==> config.mk <==
export PLATFORM = ihp-sg13g2
export DESIGN_NAME = dmem_arbiter_flat
export DESIGN_NICKNAME = d
export VERILOG_FILES = /design/src/rtl/dmem_arb_pkg.sv /design/src/rtl/dmem_arbiter_if.sv /design/src/rtl/dmem_arb_rr.sv /design/src/rtl/dmem_arbiter.sv /design/src/flat_wrapper.sv
export SDC_FILE = /design/constraint.sdc
export NUM_CORES = 1
export LEC_CHECK = 0
export BUFFER_PORTS_ARGS = -buffer_cell sg13g2_buf_2
export CORE_MARGIN = 22
export CORE_UTILIZATION = 40
export DETAILED_ROUTE_END_ITERATION = 16
export GPL_TIMING_DRIVEN = 0
export PLACE_DENSITY = 0.78
export SYNTH_ARGS = -nofsm -noshare
export SYNTH_HDL_FRONTEND = slang
export SYNTH_SLANG_ARGS = --single-unit
==> constraint.sdc <==
create_clock -name clk -period 1.3 [get_ports clk]
set_input_delay 0.065 -clock clk [delete_from_list [all_inputs] [get_ports clk]]
set_output_delay 0.065 -clock clk [all_outputs]
set_load 0.05 [all_outputs]
==> src/rtl/dmem_arb_pkg.sv <==
// -----------------------------------------------------------------------------
// dmem_arb_pkg
// Shared types and constants for the two-port data-memory arbiter.
//   port_id_t     : identifies a requester (PORT_CPU = p0, PORT_LDR = p1)
//   DMEM_ADDR_W   : default byte-address width
//   DMEM_DATA_W   : default data width
//   STAT_W        : width of the per-port grant statistics counters
//   port_onehot() : converts a port id into a one-hot grant vector
// Build option: DMEM_ARB_RR_EN (round-robin conflict resolution) is consumed
// by dmem_arb_rr; nothing here depends on it.
// -----------------------------------------------------------------------------
package dmem_arb_pkg;

    localparam int DMEM_ADDR_W = 32;
    localparam int DMEM_DATA_W = 64;
    localparam int STAT_W      = 32;

    typedef enum logic {
        PORT_CPU = 1'b0,
        PORT_LDR = 1'b1
    } port_id_t;

    function automatic logic [1:0] port_onehot(input port_id_t p);
        return (p == PORT_LDR) ? 2'b10 : 2'b01;
    endfunction

endpackage

==> src/rtl/dmem_arbiter_if.sv <==
// -----------------------------------------------------------------------------
// dmem_arbiter_if
// Bundles the two requester ports, the shared read-data return and the
// data-memory port of dmem_arbiter.
//   slave  modport : the arbiter (takes requests and mem_rdata, drives grants,
//                    rvalid/rdata, memory strobes and statistics)
//   master modport : the environment (requesters plus the memory itself)
// Statistics: stat_p0_gnt / stat_p1_gnt count completed handshakes per port.
// -----------------------------------------------------------------------------
interface dmem_arbiter_if #(
    parameter int ADDR_W = dmem_arb_pkg::DMEM_ADDR_W,
    parameter int DATA_W = dmem_arb_pkg::DMEM_DATA_W
);
    // requester side
    logic              p0_req;
    logic              p1_req;
    logic              p0_we;
    logic              p1_we;
    logic [ADDR_W-1:0] p0_addr;
    logic [ADDR_W-1:0] p1_addr;
    logic [DATA_W-1:0] p0_wdata;
    logic [DATA_W-1:0] p1_wdata;
    logic              p0_gnt;
    logic              p1_gnt;
    logic              p0_rvalid;
    logic              p1_rvalid;
    logic [DATA_W-1:0] rdata;

    // memory side
    logic [ADDR_W-1:0] mem_addr;
    logic [DATA_W-1:0] mem_wdata;
    logic              mem_we;
    logic              mem_re;
    logic [DATA_W-1:0] mem_rdata;

    // statistics
    logic [dmem_arb_pkg::STAT_W-1:0] stat_p0_gnt;
    logic [dmem_arb_pkg::STAT_W-1:0] stat_p1_gnt;

    modport slave (
        input  p0_req, p1_req, p0_we, p1_we, p0_addr, p1_addr,
               p0_wdata, p1_wdata, mem_rdata,
        output p0_gnt, p1_gnt, p0_rvalid, p1_rvalid, rdata,
               mem_addr, mem_wdata, mem_we, mem_re,
               stat_p0_gnt, stat_p1_gnt
    );

    modport master (
        output p0_req, p1_req, p0_we, p1_we, p0_addr, p1_addr,
               p0_wdata, p1_wdata, mem_rdata,
        input  p0_gnt, p1_gnt, p0_rvalid, p1_rvalid, rdata,
               mem_addr, mem_wdata, mem_we, mem_re,
               stat_p0_gnt, stat_p1_gnt
    );

endinterface

==> src/rtl/dmem_arb_rr.sv <==
// -----------------------------------------------------------------------------
// dmem_arb_rr
// Purely combinational grant selection for the two-port arbiter.
//   req[1:0]   : live requests (bit 0 = p0/CPU, bit 1 = p1/loader)
//   last_grant : port that completed the most recent handshake
//   gnt[1:0]   : one-hot (or zero) grant
// A lone requester always wins. On a conflict:
//   DMEM_ARB_RR_EN defined   : the port that was NOT granted last wins
//   DMEM_ARB_RR_EN undefined : p0 always wins; last_grant is ignored
// -----------------------------------------------------------------------------
module dmem_arb_rr
    import dmem_arb_pkg::*;
(
    input  logic [1:0] req,
    input  port_id_t   last_grant,
    output logic [1:0] gnt
);

    always_comb begin
        gnt = 2'b00;
        case (req)
            2'b01:   gnt = 2'b01;
            2'b10:   gnt = 2'b10;
            2'b11: begin
`ifdef DMEM_ARB_RR_EN
                gnt = (last_grant == PORT_CPU) ? port_onehot(PORT_LDR)
                                               : port_onehot(PORT_CPU);
`else
                gnt = port_onehot(PORT_CPU);
`endif
            end
            default: gnt = 2'b00;
        endcase
    end

`ifndef DMEM_ARB_RR_EN
    // Fixed priority keeps the last_grant input for a uniform interface.
    logic unused_last_grant;
    assign unused_last_grant = last_grant;
`endif

endmodule

==> src/rtl/dmem_arbiter.sv <==
// -----------------------------------------------------------------------------
// dmem_arbiter
// Two-port data-memory arbiter: p0 (CPU data port) and p1 (loader/debug port)
// share one data memory with a one-cycle read latency.
// Ports:
//   clk : clock, all state on the rising edge
//   rst : synchronous active-low reset
//   bus : dmem_arbiter_if.slave (requesters, read return, memory port, stats)
// Behaviour:
//   - zero-latency combinational grant, at most one port per cycle
//   - memory strobes/address/data mirror the granted port, zero otherwise
//   - writes finish in the grant cycle; reads return one cycle later on the
//     owner's rvalid with rdata = mem_rdata
//   - a one-entry owner register allows a read every cycle
// Build option: DMEM_ARB_RR_EN selects round-robin conflict resolution
// (see dmem_arb_rr); without it p0 has fixed priority.
// -----------------------------------------------------------------------------
module dmem_arbiter
    import dmem_arb_pkg::*;
#(
    parameter int ADDR_W = DMEM_ADDR_W,
    parameter int DATA_W = DMEM_DATA_W
) (
    input  logic          clk,
    input  logic          rst,
    dmem_arbiter_if.slave bus
);

    // state
    port_id_t          last_grant_q, last_grant_d;
    port_id_t          owner_q,      owner_d;
    logic              owner_vld_q,  owner_vld_d;
    logic [STAT_W-1:0] stat_p0_q,    stat_p0_d;
    logic [STAT_W-1:0] stat_p1_q,    stat_p1_d;

    // grant path
    logic [1:0]        req_live;
    logic [1:0]        gnt;
    logic              sel_we;
    logic              mem_re_int;
    logic [ADDR_W-1:0] sel_addr;
    logic [DATA_W-1:0] sel_wdata;
    logic              resp_live;

    // Masking requests with rst forces every grant and memory strobe low
    // while reset is held, without a separate override path.
    assign req_live = {bus.p1_req & rst, bus.p0_req & rst};

    dmem_arb_rr u_rr (
        .req        (req_live),
        .last_grant (last_grant_q),
        .gnt        (gnt)
    );

    always_comb begin
        sel_we    = 1'b0;
        sel_addr  = '0;
        sel_wdata = '0;
        if (gnt[1]) begin
            sel_we    = bus.p1_we;
            sel_addr  = bus.p1_addr;
            sel_wdata = bus.p1_wdata;
        end else if (gnt[0]) begin
            sel_we    = bus.p0_we;
            sel_addr  = bus.p0_addr;
            sel_wdata = bus.p0_wdata;
        end
    end

    assign mem_re_int    = (|gnt) & ~sel_we;

    assign bus.p0_gnt    = gnt[0];
    assign bus.p1_gnt    = gnt[1];
    assign bus.mem_we    = sel_we;
    assign bus.mem_re    = mem_re_int;
    assign bus.mem_addr  = sel_addr;
    assign bus.mem_wdata = sel_wdata;

    // next state
    always_comb begin
        last_grant_d = last_grant_q;
        owner_d      = owner_q;
        owner_vld_d  = mem_re_int;
        stat_p0_d    = stat_p0_q;
        stat_p1_d    = stat_p1_q;

        // gnt implies req, so any grant is a completed handshake
        if (gnt[1]) begin
            last_grant_d = PORT_LDR;
            stat_p1_d    = stat_p1_q + STAT_W'(1);
        end else if (gnt[0]) begin
            last_grant_d = PORT_CPU;
            stat_p0_d    = stat_p0_q + STAT_W'(1);
        end

        if (mem_re_int) begin
            owner_d = gnt[1] ? PORT_LDR : PORT_CPU;
        end
    end

    always_ff @(posedge clk) begin
        if (!rst) begin
            // PORT_LDR here lets p0 win the first conflict in round-robin mode
            last_grant_q <= PORT_LDR;
            owner_q      <= PORT_CPU;
            owner_vld_q  <= 1'b0;
            stat_p0_q    <= '0;
            stat_p1_q    <= '0;
        end else begin
            last_grant_q <= last_grant_d;
            owner_q      <= owner_d;
            owner_vld_q  <= owner_vld_d;
            stat_p0_q    <= stat_p0_d;
            stat_p1_q    <= stat_p1_d;
        end
    end

    // A read response pending when reset is asserted is dropped: rvalid and
    // rdata are qualified by rst as well as the owner flag.
    assign resp_live       = owner_vld_q & rst;
    assign bus.p0_rvalid   = resp_live & (owner_q == PORT_CPU);
    assign bus.p1_rvalid   = resp_live & (owner_q == PORT_LDR);
    assign bus.rdata       = resp_live ? bus.mem_rdata : '0;

    assign bus.stat_p0_gnt = stat_p0_q;
    assign bus.stat_p1_gnt = stat_p1_q;

endmodule

==> src/flat_wrapper.sv <==
// flat-port wrapper written by rule: the top's interface ports become plain ports
module dmem_arbiter_flat import dmem_arb_pkg::*;
#(
    parameter int ADDR_W = DMEM_ADDR_W,
    parameter int DATA_W = DMEM_DATA_W
)
  (clk, rst, bus_p0_req, bus_p1_req, bus_p0_we, bus_p1_we, bus_p0_addr, bus_p1_addr, bus_p0_wdata, bus_p1_wdata, bus_mem_rdata, bus_p0_gnt, bus_p1_gnt, bus_p0_rvalid, bus_p1_rvalid, bus_rdata, bus_mem_addr, bus_mem_wdata, bus_mem_we, bus_mem_re, bus_stat_p0_gnt, bus_stat_p1_gnt);
  dmem_arbiter_if #(.ADDR_W(ADDR_W), .DATA_W(DATA_W)) bus_i ();
  input  logic clk;
  input  logic rst;
  input wire logic [$bits(bus_i.p0_req)-1:0] bus_p0_req;
  input wire logic [$bits(bus_i.p1_req)-1:0] bus_p1_req;
  input wire logic [$bits(bus_i.p0_we)-1:0] bus_p0_we;
  input wire logic [$bits(bus_i.p1_we)-1:0] bus_p1_we;
  input wire logic [$bits(bus_i.p0_addr)-1:0] bus_p0_addr;
  input wire logic [$bits(bus_i.p1_addr)-1:0] bus_p1_addr;
  input wire logic [$bits(bus_i.p0_wdata)-1:0] bus_p0_wdata;
  input wire logic [$bits(bus_i.p1_wdata)-1:0] bus_p1_wdata;
  input wire logic [$bits(bus_i.mem_rdata)-1:0] bus_mem_rdata;
  output wire logic [$bits(bus_i.p0_gnt)-1:0] bus_p0_gnt;
  output wire logic [$bits(bus_i.p1_gnt)-1:0] bus_p1_gnt;
  output wire logic [$bits(bus_i.p0_rvalid)-1:0] bus_p0_rvalid;
  output wire logic [$bits(bus_i.p1_rvalid)-1:0] bus_p1_rvalid;
  output wire logic [$bits(bus_i.rdata)-1:0] bus_rdata;
  output wire logic [$bits(bus_i.mem_addr)-1:0] bus_mem_addr;
  output wire logic [$bits(bus_i.mem_wdata)-1:0] bus_mem_wdata;
  output wire logic [$bits(bus_i.mem_we)-1:0] bus_mem_we;
  output wire logic [$bits(bus_i.mem_re)-1:0] bus_mem_re;
  output wire logic [$bits(bus_i.stat_p0_gnt)-1:0] bus_stat_p0_gnt;
  output wire logic [$bits(bus_i.stat_p1_gnt)-1:0] bus_stat_p1_gnt;
  assign bus_i.p0_req = bus_p0_req;
  assign bus_i.p1_req = bus_p1_req;
  assign bus_i.p0_we = bus_p0_we;
  assign bus_i.p1_we = bus_p1_we;
  assign bus_i.p0_addr = bus_p0_addr;
  assign bus_i.p1_addr = bus_p1_addr;
  assign bus_i.p0_wdata = bus_p0_wdata;
  assign bus_i.p1_wdata = bus_p1_wdata;
  assign bus_i.mem_rdata = bus_mem_rdata;
  assign bus_p0_gnt = bus_i.p0_gnt;
  assign bus_p1_gnt = bus_i.p1_gnt;
  assign bus_p0_rvalid = bus_i.p0_rvalid;
  assign bus_p1_rvalid = bus_i.p1_rvalid;
  assign bus_rdata = bus_i.rdata;
  assign bus_mem_addr = bus_i.mem_addr;
  assign bus_mem_wdata = bus_i.mem_wdata;
  assign bus_mem_we = bus_i.mem_we;
  assign bus_mem_re = bus_i.mem_re;
  assign bus_stat_p0_gnt = bus_i.stat_p0_gnt;
  assign bus_stat_p1_gnt = bus_i.stat_p1_gnt;
  dmem_arbiter #(.ADDR_W(ADDR_W), .DATA_W(DATA_W)) u_core (.clk(clk), .rst(rst), .bus(bus_i));
endmodule
Yosys cells after proc, flatten, opt, wreduce, memory -nomap -nowiden --
Index checks and enable logic that the tools add are counted.
Storage, ports and cells: input port bits 262, logic and storage cells 30, output and inout port bits 230, register bits 66
Operators by class: multiplexer cells 9, add/sub/neg operators 2, equality and inequality tests 3, reduce and logical (&&, ||, !) cells 3, bitwise operators 9
Operators with widths (count):
- 2-to-1 mux 64 bit | 3
- adder 32 x 1 -> 32 bit, second input constant | 2
- 2-to-1 mux 32 bit | 2
- AND 1 bit | 6
- == test 2 bit, second input constant | 2
- one-hot mux 2 bit (2 select lines) | 1
- OR reduction 2 bit | 2
- 2-to-1 mux 1 bit | 3
- inverter 1 bit | 3
- == test 2 x 1 -> 1 bit, second input constant | 1
- AND reduction 2 bit | 1

Logic depth before layout (Yosys ltp) --
Gate-level depths: netlist of run 1.
word-level depth 8, depth in mapped cells 8, depth with buffers taken out 4

By module --
A second synthesis of run 1 with hierarchy kept.
Unflattened totals: cells, all modules 639, area, all modules 8583.9 um^2
Modules (own cells, without submodules):
- dmem_arbiter | cells an instance 637, seq. area each 3282.2 um^2, area an instance 8563.9 um^2, instances 1
- dmem_arb_rr | cells an instance 2, seq. area each 0.0 um^2, area an instance 20.0 um^2, instances 1

Worst setup path after synthesis of run 1 --
Ideal clock, no wire load.
kind reg2reg, start point register u_core.stat_p1_q[1] (netlist: u_core.bus.stat_p1_gnt[1]), end point register u_core.stat_p1_q[30] (netlist: u_core.bus.stat_p1_gnt[30]), required time 1.178 ns, period minus slack after synthesis 1.382 ns, arrival time 1.260 ns, path slack -0.082 ns, buffers on the path 3, setup time 0.122 ns, cell stages (with the launch flop) 8, cells stage by stage dfrbpq_1 nand3_1 buf_1 or4_1 buf_4 buf_16 nor4_2 mux2_1
Between the ends: word-level cells in the longest chain between the ends 1
Ends and longest elaborated chain:
- from (decl) | RTL line dmem_arbiter.sv:34 | logic [STAT_W-1:0] stat_p1_q, stat_p1_d;
- from (signal assigned) | RTL line dmem_arbiter.sv:114 | stat_p1_q <= stat_p1_d;
- adder 32 x 1 -> 32 bit | RTL line dmem_arbiter.sv:90 | stat_p1_d = stat_p1_q + STAT_W'(1);
No other way between the ends. A chain may end at the register's enable or synchronous reset.

Worst setup path in the final report of run 1 --
start point register u_core.stat_p1_q[5] (netlist: u_core.bus.stat_p1_gnt[5]), end point register u_core.stat_p1_q[27] (netlist: u_core.bus.stat_p1_gnt[27])
Same word-level chain as after synthesis.

==> results of run 1 <==
==> sequential cells by signal, summed over array words and instances, names as in the netlist <==
| name | flops |
|---|---|
| u_core.owner_vld_q | 1 |
| u_core.owner_q | 1 |
| u_core.bus.stat_p0_gnt | 32 |
| u_core.bus.stat_p1_gnt | 32 |
==> logic make-up (layout without fill, tap and decap cells) <==
| kind of cell | after synthesis | count (layout) |
|---|---|---|
| flip-flops | 66 | 66 |
| AND/OR/NAND/NOR | 264 | 264 |
| other | 1 | 66 |
| XOR/XNOR | 22 | 22 |
| buffers and inverters | 185 | 807 |
| AO/OA/AOI/OAI | 119 | 119 |
| multiplexers | 31 | 31 |
==> cells in the final DEF (no fill, tap or decap), types with 12 or more instances in the layout <==
master / instances
buf_16: 18
a22oi_1: 96
dfrbpq_2: 30
buf_4: 35
inv_1: 137
tiehi: 66
nor3_2: 12
nand4_1: 16
and2_1: 89
dfrbpq_1: 36
xnor2_1: 14
buf_8: 33
nor2_1: 63
nand2_1: 18
buf_1: 112
mux2_1: 31
nor4_2: 13
buf_2: 469
==> worst max-delay path, delay by kind of cell, from the launching register on <==
family                 cells  cell delay [ns]
buffers and inverters      3             0.30
flip-flops                 1             0.20
multiplexers               1             0.19
AND/OR/NAND/NOR            3             0.50
==> path summary, 6_finish.rpt <==
check,startpoint,end,slack [ns]
max,u_core.bus.stat_p1_gnt[5]$_SDFFE_PN0P_,u_core.bus.stat_p1_gnt[27]$_SDFFE_PN0P_,-0.004
min,bus_p1_req,u_core.owner_vld_q$_SDFF_PN0_,0.06
max reg2reg,u_core.bus.stat_p1_gnt[5]$_SDFFE_PN0P_,u_core.bus.stat_p1_gnt[27]$_SDFFE_PN0P_,-0.004
min reg2reg,u_core.bus.stat_p0_gnt[13]$_SDFFE_PN0P_,u_core.bus.stat_p0_gnt[13]$_SDFFE_PN0P_,0.32
==> power groups by stage <==
stage | Sequential [mW] | Clock, mW | Combinational, mW
after floorplan | 2.81 | 0 | 0.668
after global placement | 2.80 | 0 | 1.24
after detailed placement | 2.80 | 0 | 1.28
after CTS | 2.77 | 2.68 | 1.33
after global routing | 2.77 | 2.76 | 1.46
final | 2.77 | 2.65 | 1.40
==> cell type report <==
class	count	area [µm²]
Timing Repair Buffer	595	5850
Fill cell	988	5720
Multi-Input combinational cell	436	4770
Sequential cell	66	3290
Clock buffer	18	757
Inverter	124	680
Buffer	56	599
Tie cell	66	479
Clock inverter	14	76.2
==> layer usage <==
layer / up-vias / share of wire (%)
Metal5: - / 0.59
Metal4: 24 / 10
Metal3: 517 / 43
Metal2: 3719 / 46
Metal1: 3623 / -
==> through the flow <==
stage | TNS (ns) | setup slack (ns) | total power, mW | utilization [%] | area (µm²)
after floorplan | 0 | 0.000931 | 3.48 | - | 9620
after global placement | 0 | 0.0103 | 4.04 | 63.3 | 14100
after detailed placement | -18.22 | -0.385 | 4.08 | 64.8 | 14400
after CTS | -0.0578 | -0.0346 | 6.78 | 71.5 | 15900
after global routing | -0.697 | -0.0792 | 6.99 | 74.2 | 16500
final | -0.00378 | -0.00378 | 6.83 | 74.2 | 16500
==> timing repair <==
item,in CTS,in global routing
hold buffers,2,0
gates cloned,0,0
gates resized for setup,91,59
endpoints found under the setup margin,133,136
setup buffers,18,42
hold endpoints to repair,1,0
pin swaps,10,22
==> summary.txt, run 1 <==
Run status
  – Status: complete, but fails checks
  – Failing checks: fanout limit, setup timing

STA
  – Final Cycle Share: 100%
  – Worst Tran Pin Value: 0.243 ns
  – Setup ws final: -0.00378 ns
  – Clock skew: 0.00647 ns
  – Final setup viols: 1
  – Final slew viol count: 0
  – Final Critical Period: 1.30 ns
  – Max-fanout violation count: 1
  – Slew HR: 90.3%
  – Final Hold Fails: 0
  – Peak Freq: 767 MHz
  – Hold Slack: 0.0563 ns
  – RSZ-0062 raised after global routing: yes

Global route
  – All-layer global routing usage: 15.9%
  – GR peak layer: Metal2
  – Vias in the first global route: 7,163
  – Metal3 Usage GRT: 24.6%
  – GR Util Metal4: 3.37%
  – Largest net degree at the start of global routing: 17
  – Metal2 Use GR: 37.0%
  – Antenna violations before repair: 0
  – Wire length of the first global-routing pass: 64.6 mm
  – Global route total overflow: 0

Logic synthesis
  – Most common cell in the netlist: inv_1
  – Synth unique cells: 31
  – Cell taking the most area after synthesis: dfrbpq_1
  – Share of Yosys cell area claimed by the top area cell type: 35.5%
  – Post-synthesis simple-gate area fraction: 27.1%
  – Synth Area per Inst: 13.2 µm²
  – Ys flop type: dfrbpq_1
  – Yosys warns: 1
  – XOR/XNOR share of the synthesized area: 3.51%
  – Mux cell area share after synthesis: 6.18%
  – Mapped Cells: 688
  – Synth top cells by count: inv_1 (124), a22oi_1 (96), and2_1 (94), dfrbpq_1 (66), nor2_1 (64)
  – Sequential share of the synthesized area: 35.5%
  – Area contributors post-synth: dfrbpq_1 (36%), a22oi_1 (11%), and2_1 (9.4%), inv_1 (7.4%), mux2_1 (6.2%)
  – Post-Syn Area: 0.00910 mm²
  – Share of the synthesized area in compound gates (AO/OA/AOI/OAI): 13.8%
  – Synthesized flop and latch total: 66
  – Largest family of logic cells by synthesized area: simple AND/OR/NAND/NOR gates

Hold path
  – WHS Path Cells: 3
  – Worst hold path class: primary input to flop

Floorplanning
  – Rows: 39
  – I/O pin count: 492
  – Die area: 0.0380 mm²
  – Starting Density: 41.0%
  – Well Taps: 0
  – Die Ht: 195 µm
  – Core area: 0.0222 mm²
  – Die width: 195 µm

Worst setup path
  – Critical path required time: 1.47 ns
  – CP max-delay cell: or4_1
  – CP Class: flop to flop
  – CP peak stage delay: 0.23 ns
  – CP startpoint kind: flop
  – CP max FO: 8
  – Crit. End Element: flop
  – Reg2Reg Depth: 7
  – Worst-path cell chain: nand4_1 -> buf_2 -> or4_1 -> buf_4 -> buf_8 -> nor4_2 -> mux2_1
  – Data arrival, critical path: 1.47 ns

Routing
  – Metal2 WL: 22.4 mm
  – Metal3 WL: 21.1 mm
  – Avg WL per Cell: 35.5 µm
  – DRC Markers: 0
  – Via count: 7,883
  – Pre-Repair DR Iteration Count: 5
  – Routed wl Metal4: 4.97 mm
  – First-iteration detailed-routing DRC count: 688
  – Final Routed Wirelength: 48.8 mm
  – Antenna Violating Nets Remaining: 0
  – Vias per cell: 5.73

Clocking
  – Worst-Skew Late Latency: 0.29 ns
  – Clock transition at path regs: 0.03 ns
  – Root Buffer: buf_8
  – Num CTS Buffers: 17
  – Sink Count: 66
  – CTS max path bufs: 2
  – CTS tree: built
  – H-tree Lvls: 4

Finish
  – Final net count: 1,624
  – Fin cells: 1,375
  – Antenna diodes: 0
  – Syn-to-layout area delta: 81.3%
  – Layout cell share with drive strength beyond 1: 45.0%

Placed design
  – Number of cells after detailed placement: 1,288
  – Post-detail-place hpwl: 40.4 mm
  – Gpl congestion: 0.820
  – # port buffers: 489

Power
  – Pleak: 512 nW
  – Clock group share of total power: 38.9%
  – Maximum VDD drop: 10,100 µV
  – Switching Share: 24.2%
  – Sequential power share: 40.7%
  – Internal power: 5.17 mW
  – Power Density: 414 mW/mm²
  – Psw: 1.65 mW
  – Comb power frac: 20.5%

Run
  – Max-cap viol count: 0
Note: power is estimated with default switching activity, not from simulation.
==> run 2: changes to the inputs <==
Settings changed: CORE_MARGIN 22 to not set, PLACE_DENSITY 0.78 to 0.79, SYNTH_HIERARCHICAL set to 1.
==> run 2 against run 1 <==
Against the previous run:
- worst hold slack got worse by 0.031 ns
- design area increased by 2.5%
- critical path depth increased by 1
- synthesized cell count decreased by 7.6%
- total power increased by 2.6%
- the flow still finishes with violations (fanout limit, setup timing)
==> summary.txt, run 2 <==
Logic synthesis
  – Mapped Cells: 636 (-7.6%)
  – Post-Syn Area: 0.00852 mm² (-6.4%)
  – Yosys warns: 5 (+4)
  – Synth Area per Inst: 13.4 µm² (+1.2%)

Power
  – Pleak: 447 nW (-13%)
  – Maximum VDD drop: 7040 µV (-31%)
  – Power Density: 414 mW/mm² (about the same)
  – Final Power: 7.00 mW (+2.6%)

Routing
  – Vias per cell: 5.85 (+2.0%)
  – First-iteration detailed-routing DRC count: 763 (+11%)
  – DRC Markers: 0 (unchanged)
  – Pre-Repair DR Iteration Count: 5 (unchanged)
  – Final Routed Wirelength: 46.9 mm (-4.0%)
  – Via count: 7,740 (-1.8%)
  – Antenna Violating Nets Remaining: 0 (unchanged)
  – Avg WL per Cell: 35.4 µm (-0.19%)

Floorplanning
  – Die Ht: 181 µm (-7.1%)
  – Die area: 0.0327 mm² (-14%)
  – Well Taps: 0 (unchanged)
  – I/O pin count: 492 (unchanged)
  – Starting Density: 40.8% (-0.19 points)
  – Die width: 181 µm (-7.1%)
  – Rows: 38 (-2.6%)
  – Core area: 0.0209 mm² (-6.0%)

Worst setup path
  – CP dominant cell by count: buf_1
  – CP peak stage delay: 0.20 ns (-0.03 ns)
  – CP startpoint kind: flop
  – CP max FO: 4 (-4)
  – CP Class: flop to flop
  – Crit. End Element: flop
  – CP max-delay cell: and4_2
  – Critical path required time: 1.48 ns (about the same)
  – Data arrival, critical path: 1.48 ns (about the same)
  – Worst-path cell chain: and4_1 -> and4_2 -> buf_1 -> nand4_1 -> buf_1 -> buf_2 -> o21ai_1 -> a21oi_1

Clocking
  – Clock transition at path regs: 0.03 ns (about the same)
  – CTS tree: built
  – Root Buffer: buf_8
  – H-tree Lvls: 4 (unchanged)
  – Num CTS Buffers: 17 (unchanged)
  – Sink Count: 66 (unchanged)
  – CTS max path bufs: 2 (unchanged)
  – Worst-Skew Late Latency: 0.30 ns (about the same)

Finish
  – Final net count: 1,573 (-3.1%)
  – Final core utilization: 81.0% (+6.7 points)
  – Layout cell share with drive strength beyond 1: 48.2% (+3.2 points)
  – Most frequent cells in the layout: buf_2 (412), inv_1 (113), a22oi_1 (98)
  – Syn-to-layout area delta: 98.6%
  – Commonest non-fill, non-tap cell in the layout: buf_2
  – Antenna diodes: 0 (unchanged)

Global route
  – All-layer global routing usage: 17.5% (+1.6 points)
  – Vias in the first global route: 7,026 (-1.9%)
  – Wire length of the first global-routing pass: 61.8 mm (-4.3%)
  – Antenna violations before repair: 0 (unchanged)
  – Global route total overflow: 0 (unchanged)
  – Largest net degree at the start of global routing: 17 (unchanged)

STA
  – Final setup viols: 1 (unchanged)
  – Clock skew: 0.00883 ns (+0.00236 ns)
  – Final Critical Period: 1.31 ns (+0.00130 ns)
  – Slew HR: 90.4% (+0.091 points)
  – Final Cycle Share: 100% (about the same)
  – RSZ-0062 raised after global routing: yes
  – Hold Slack: 0.0256 ns (-0.0307 ns)
  – Final slew viol count: 0 (unchanged)
  – Setup ws final: -0.00507 ns (-0.00130 ns)
  – Worst Tran Pin Value: 0.241 ns (-0.00227 ns)
  – Peak Freq: 766 MHz (about the same)
  – Final Hold Fails: 0 (unchanged)
  – Max-fanout violation count: 1 (unchanged)

Placed design
  – Pre-CTS setup slack: -1.11 ns (-0.725 ns)
  – # port buffers: 491 (+0.41%)
  – Gpl congestion: 0.772 (-5.9%)
  – Post-detail-place hpwl: 35.3 mm (-13%)

Run status
  – Failing checks: fanout limit, setup timing
  – Status: complete, but fails checks

Hold path
  – Worst hold path class: primary input to flop

Run
  – Max-cap viol count: 0 (unchanged)
==> run 2: cell type report <==
| type | instances | area (µm²) |
|---|---|---|
| Buffer | 43 | 689 |
| Clock buffer | 17 | 749 |
| Clock inverter | 14 | 76.2 |
| Fill cell | 799 | 3980 |
| Inverter | 108 | 604 |
| Multi-Input combinational cell | 413 | 4370 |
| Sequential cell | 66 | 3280 |
| Tie cell | 66 | 479 |
| Timing Repair Buffer | 596 | 6670 |
==> run 2: timing repair <==
item                                   4_1_cts  5_1_grt
pin swaps                                   32       29
setup buffers                               27       40
resized for setup                          244       94
hold buffers                                 0        2
setup endpoints to repair                  197      199
endpoints found under the hold margin        0        2
==> run 2: final timing paths <==
| kind | from | endpoint | slack [ns] | cells after the start |
|---|---|---|---|---|
| min reg2reg | u_core/bus.stat_p1_gnt[23]$_SDFFE_PN0P_ | u_core/bus.stat_p1_gnt[23]$_SDFFE_PN0P_ | 0.33 | 2 |
| max reg2reg | u_core/bus.stat_p0_gnt[5]$_SDFFE_PN0P_ | u_core/bus.stat_p0_gnt[29]$_SDFFE_PN0P_ | -0.005 | 8 |
| min | bus_p1_we | u_core/owner_vld_q$_SDFF_PN0_ | 0.03 | 4 |
| max | u_core/bus.stat_p0_gnt[5]$_SDFFE_PN0P_ | u_core/bus.stat_p0_gnt[29]$_SDFFE_PN0P_ | -0.005 | 8 |
==> run 2: stage by stage <==
step	TNS (ns)	instances	area (µm²)
detailed placement	-123.14	1232	13800
floorplan	-11.73	701	9100
global route	-0.557	1323	16900
finish	-0.00507	1323	16900
CTS	-4.88	1288	16300
global placement	-34.51	1192	13500
==> run 2: report_power, final <==
| group | switching [mW] | total, mW | internal, mW |
|---|---|---|---|
| combinational | 0.908 | 1.60 | 0.690 |
| sequential | 0.00512 | 2.77 | 2.77 |
| clock | 0.758 | 2.63 | 1.87 |
==> run 2: metal layers <==
metal	wire, µm	up-vias	global-route usage, %
Metal5	157	-	0.0638
Metal4	5370	20	3.34
Metal3	19500	608	25.9
Metal2	21900	3652	43.0
Metal1	-	3460	-
==> run 2: critical path: cells and delay by family, from the launching register on <==
kind | cells | cell delay [ns]
AND/OR/NAND/NOR | 3 | 0.52
buffers and inverters | 3 | 0.29
flip-flops | 1 | 0.19
AO/OA/AOI/OAI | 2 | 0.19
==> run 3: changes to the inputs <==
Settings changed: CELL_PAD_IN_SITES_DETAIL_PLACEMENT set to 2, CELL_PAD_IN_SITES_GLOBAL_PLACEMENT set to 2, CORE_UTILIZATION 40 to 21, SYNTH_HIERARCHICAL 1 to not set.
==> run 3 against run 2 <==
Against the previous run:
- the flow still finishes with violations (fanout limit, setup timing)
- clock skew shrank 0.0046 ns
- combinational power shrank 10%
- total power shrank 1.6%
==> summary.txt, run 3 (same netlist as run 1, synthesis figures left out) <==
Clocking
  – CTS tree: built
  – Sink Count: 66 (unchanged)
  – CTS max path bufs: 2 (unchanged)
  – H-tree Lvls: 4 (unchanged)
  – Num CTS Buffers: 17 (unchanged)
  – Root Buffer: buf_8
  – Worst-Skew Late Latency: 0.30 ns (about the same)
  – Clock transition at path regs: 0.03 ns (about the same)

Power
  – Switching Share: 24.4% (+0.51 points)
  – Power Density: 412 mW/mm² (-0.49%)
  – Comb power frac: 20.9% (-1.9 points)
  – Final Power: 6.89 mW (-1.6%)
  – Pleak: 1690 nW (+280%)
  – Maximum VDD drop: 22,400 µV (+220%)
  – Psw: 1.68 mW (+0.53%)
  – Clock group share of total power: 38.8% (+1.2 points)
  – Internal power: 5.21 mW (-2.3%)
  – Sequential power share: 40.3% (+0.7 points)

Placed design
  – # port buffers: 489 (-0.41%)
  – Pre-CTS setup slack: -0.461 ns (+0.648 ns)
  – Post-detail-place hpwl: 47.0 mm (+33%)
  – Gpl congestion: 0.632 (-18%)

STA
  – Final Hold Fails: 0 (unchanged)
  – Final Cycle Share: 101% (+0.45 points)
  – Clock skew: 0.00423 ns (-0.00461 ns)
  – Setup ws final: -0.0109 ns (-0.00580 ns)
  – Max-fanout violation count: 1 (unchanged)
  – Final Critical Period: 1.31 ns (+0.00580 ns)
  – Final setup viols: 2 (+1)
  – Worst Tran Pin Value: 0.244 ns (+0.00344 ns)
  – Final slew viol count: 0 (unchanged)
  – Peak Freq: 763 MHz (-0.44%)
  – RSZ-0062 raised after global routing: yes
  – Slew HR: 90.2% (-0.14 points)

Floorplanning
  – I/O pin count: 492 (unchanged)
  – Die width: 243 µm (+34%)
  – Well Taps: 0 (unchanged)
  – Starting Density: 21.5% (-19 points)
  – Core area: 0.0424 mm² (+100%)
  – Rows: 54 (+42%)
  – Die area: 0.0591 mm² (+81%)
  – Die Ht: 243 µm (+34%)

Routing
  – Via count: 7,264 (-6.1%)
  – Avg WL per Cell: 39.7 µm (+12%)
  – Pre-Repair DR Iteration Count: 5 (unchanged)
  – First-iteration detailed-routing DRC count: 633 (-17%)
  – Antenna Violating Nets Remaining: 0 (unchanged)
  – Final Routed Wirelength: 54.1 mm (+15%)
  – Vias per cell: 5.33 (-9.0%)
  – DRC Markers: 0 (unchanged)

Run status
  – Failing checks: fanout limit, setup timing
  – Status: complete, but fails checks

Run
  – Max-cap viol count: 0 (unchanged)

Worst setup path
  – CP max FO: 8 (+4)
  – CP startpoint kind: flop
  – Critical path required time: 1.48 ns (about the same)
  – Setup slack, reg-to-reg: -0.01 ns (about the same)
  – Crit. End Element: flop
  – Data arrival, critical path: 1.49 ns (about the same)
  – CP Class: flop to flop

Finish
  – Syn-to-layout area delta: 83.8%
  – Final core utilization: 39.4% (-42 points)
  – Layout cell share with drive strength beyond 1: 46.2% (-2.0 points)
  – Multi-input logic area: 0.00476 mm² (+8.9%)
  – Filler cell count: 3,076 (+280%)
  – Final net count: 1,613 (+2.5%)
  – Most frequent cells in the layout: buf_2 (459), inv_1 (136), a22oi_1 (96)
  – Commonest non-fill, non-tap cell in the layout: buf_2
  – Register area: 0.00329 mm² (+0.28%)
  – Antenna diodes: 0 (unchanged)

Global route
  – All-layer global routing usage: 11.3% (-6.2 points)
  – Wire length of the first global-routing pass: 70.4 mm (+14%)
  – Largest net degree at the start of global routing: 17 (unchanged)
  – Antenna violations before repair: 0 (unchanged)
  – Global route total overflow: 0 (unchanged)
  – Vias in the first global route: 7,327 (+4.3%)

Hold path
  – Worst hold path class: primary input to flop
-- run 3: changes by cell type in the layout (fill, tap and decap cells not counted), moves of 8 or more --
cell,before,now
xor2_1,24,8
buf_4,77,38
buf_2,412,459
nand3_1,22,10
buf_8,63,50
buf_1,76,90
and2_1,76,90
xnor2_1,22,14
nor2_1,48,63
mux2_1,3,31
nor4_2,4,12
inv_2,9,1
nor3_1,2,10
inv_1,113,136
-- run 3: path summary, 6_finish.rpt --
kind,start,end,cells past startpoint
worst max-delay path,u_core.bus.stat_p1_gnt[9]$_SDFFE_PN0P_,u_core.bus.stat_p1_gnt[28]$_SDFFE_PN0P_,5
worst min-delay path,bus_p1_req,u_core.owner_vld_q$_SDFF_PN0_,3
worst max register to register,u_core.bus.stat_p1_gnt[9]$_SDFFE_PN0P_,u_core.bus.stat_p1_gnt[28]$_SDFFE_PN0P_,5
worst min register to register,u_core.bus.stat_p0_gnt[13]$_SDFFE_PN0P_,u_core.bus.stat_p0_gnt[13]$_SDFFE_PN0P_,2
-- run 3: what timing repair did --
action	CTS	global route
hold buffers	2	0
setup endpoints to repair	165	108
setup buffers	24	25
endpoints found under the hold margin	1	0
pin swaps	21	26
gates resized for setup	120	77
-- run 3: area by class of cell --
class,count,share of cell area [%]
inverter,124,4.08
buffer,56,3.93
clock buffer,18,4.52
clock inverter,14,0.455
tie,66,2.86
timing repair buffer,584,36.0
sequential,66,19.7
multi-input combinational,436,28.5
-- run 3: power by group through the flow --
stage                     registers [mW]  clock network (mW)  logic, mW
after floorplan                     2.81                   0      0.668
after global placement              2.80                   0       1.25
after detailed placement            2.80                   0       1.31
after CTS                           2.77                2.72       1.36
after global routing                2.77                2.82       1.51
final                               2.77                2.67       1.44
-- run 3: critical path, stage by stage, from the launching register on --
cell and delay, ns:
dfrbpq_2 0.22, nand4_1 0.24, or4_1 0.31, buf_8 0.12, nor4_2 0.12, mux2_1 0.19
-- run 3: metrics by stage --
stage	instances	hold slack [ns]	setup TNS (ns)	cell area, µm²
floorplan	753	0.211	0	9620
global placement	1242	0.256	-0.332	14100
detailed placement	1288	0.245	-28.45	14400
CTS	1343	0.0353	-0.271	16100
global route	1364	0.0403	-1.13	16700
finish	1364	0.0448	-0.0150	16700
-- run 3: metal layers --
| layer | track usage (%) | routed length, µm |
|---|---|---|
| Metal5 | 0 | 2 |
| Metal4 | 0.479 | 2060 |
| Metal3 | 16.6 | 22700 |
| Metal2 | 29.4 | 29400 |
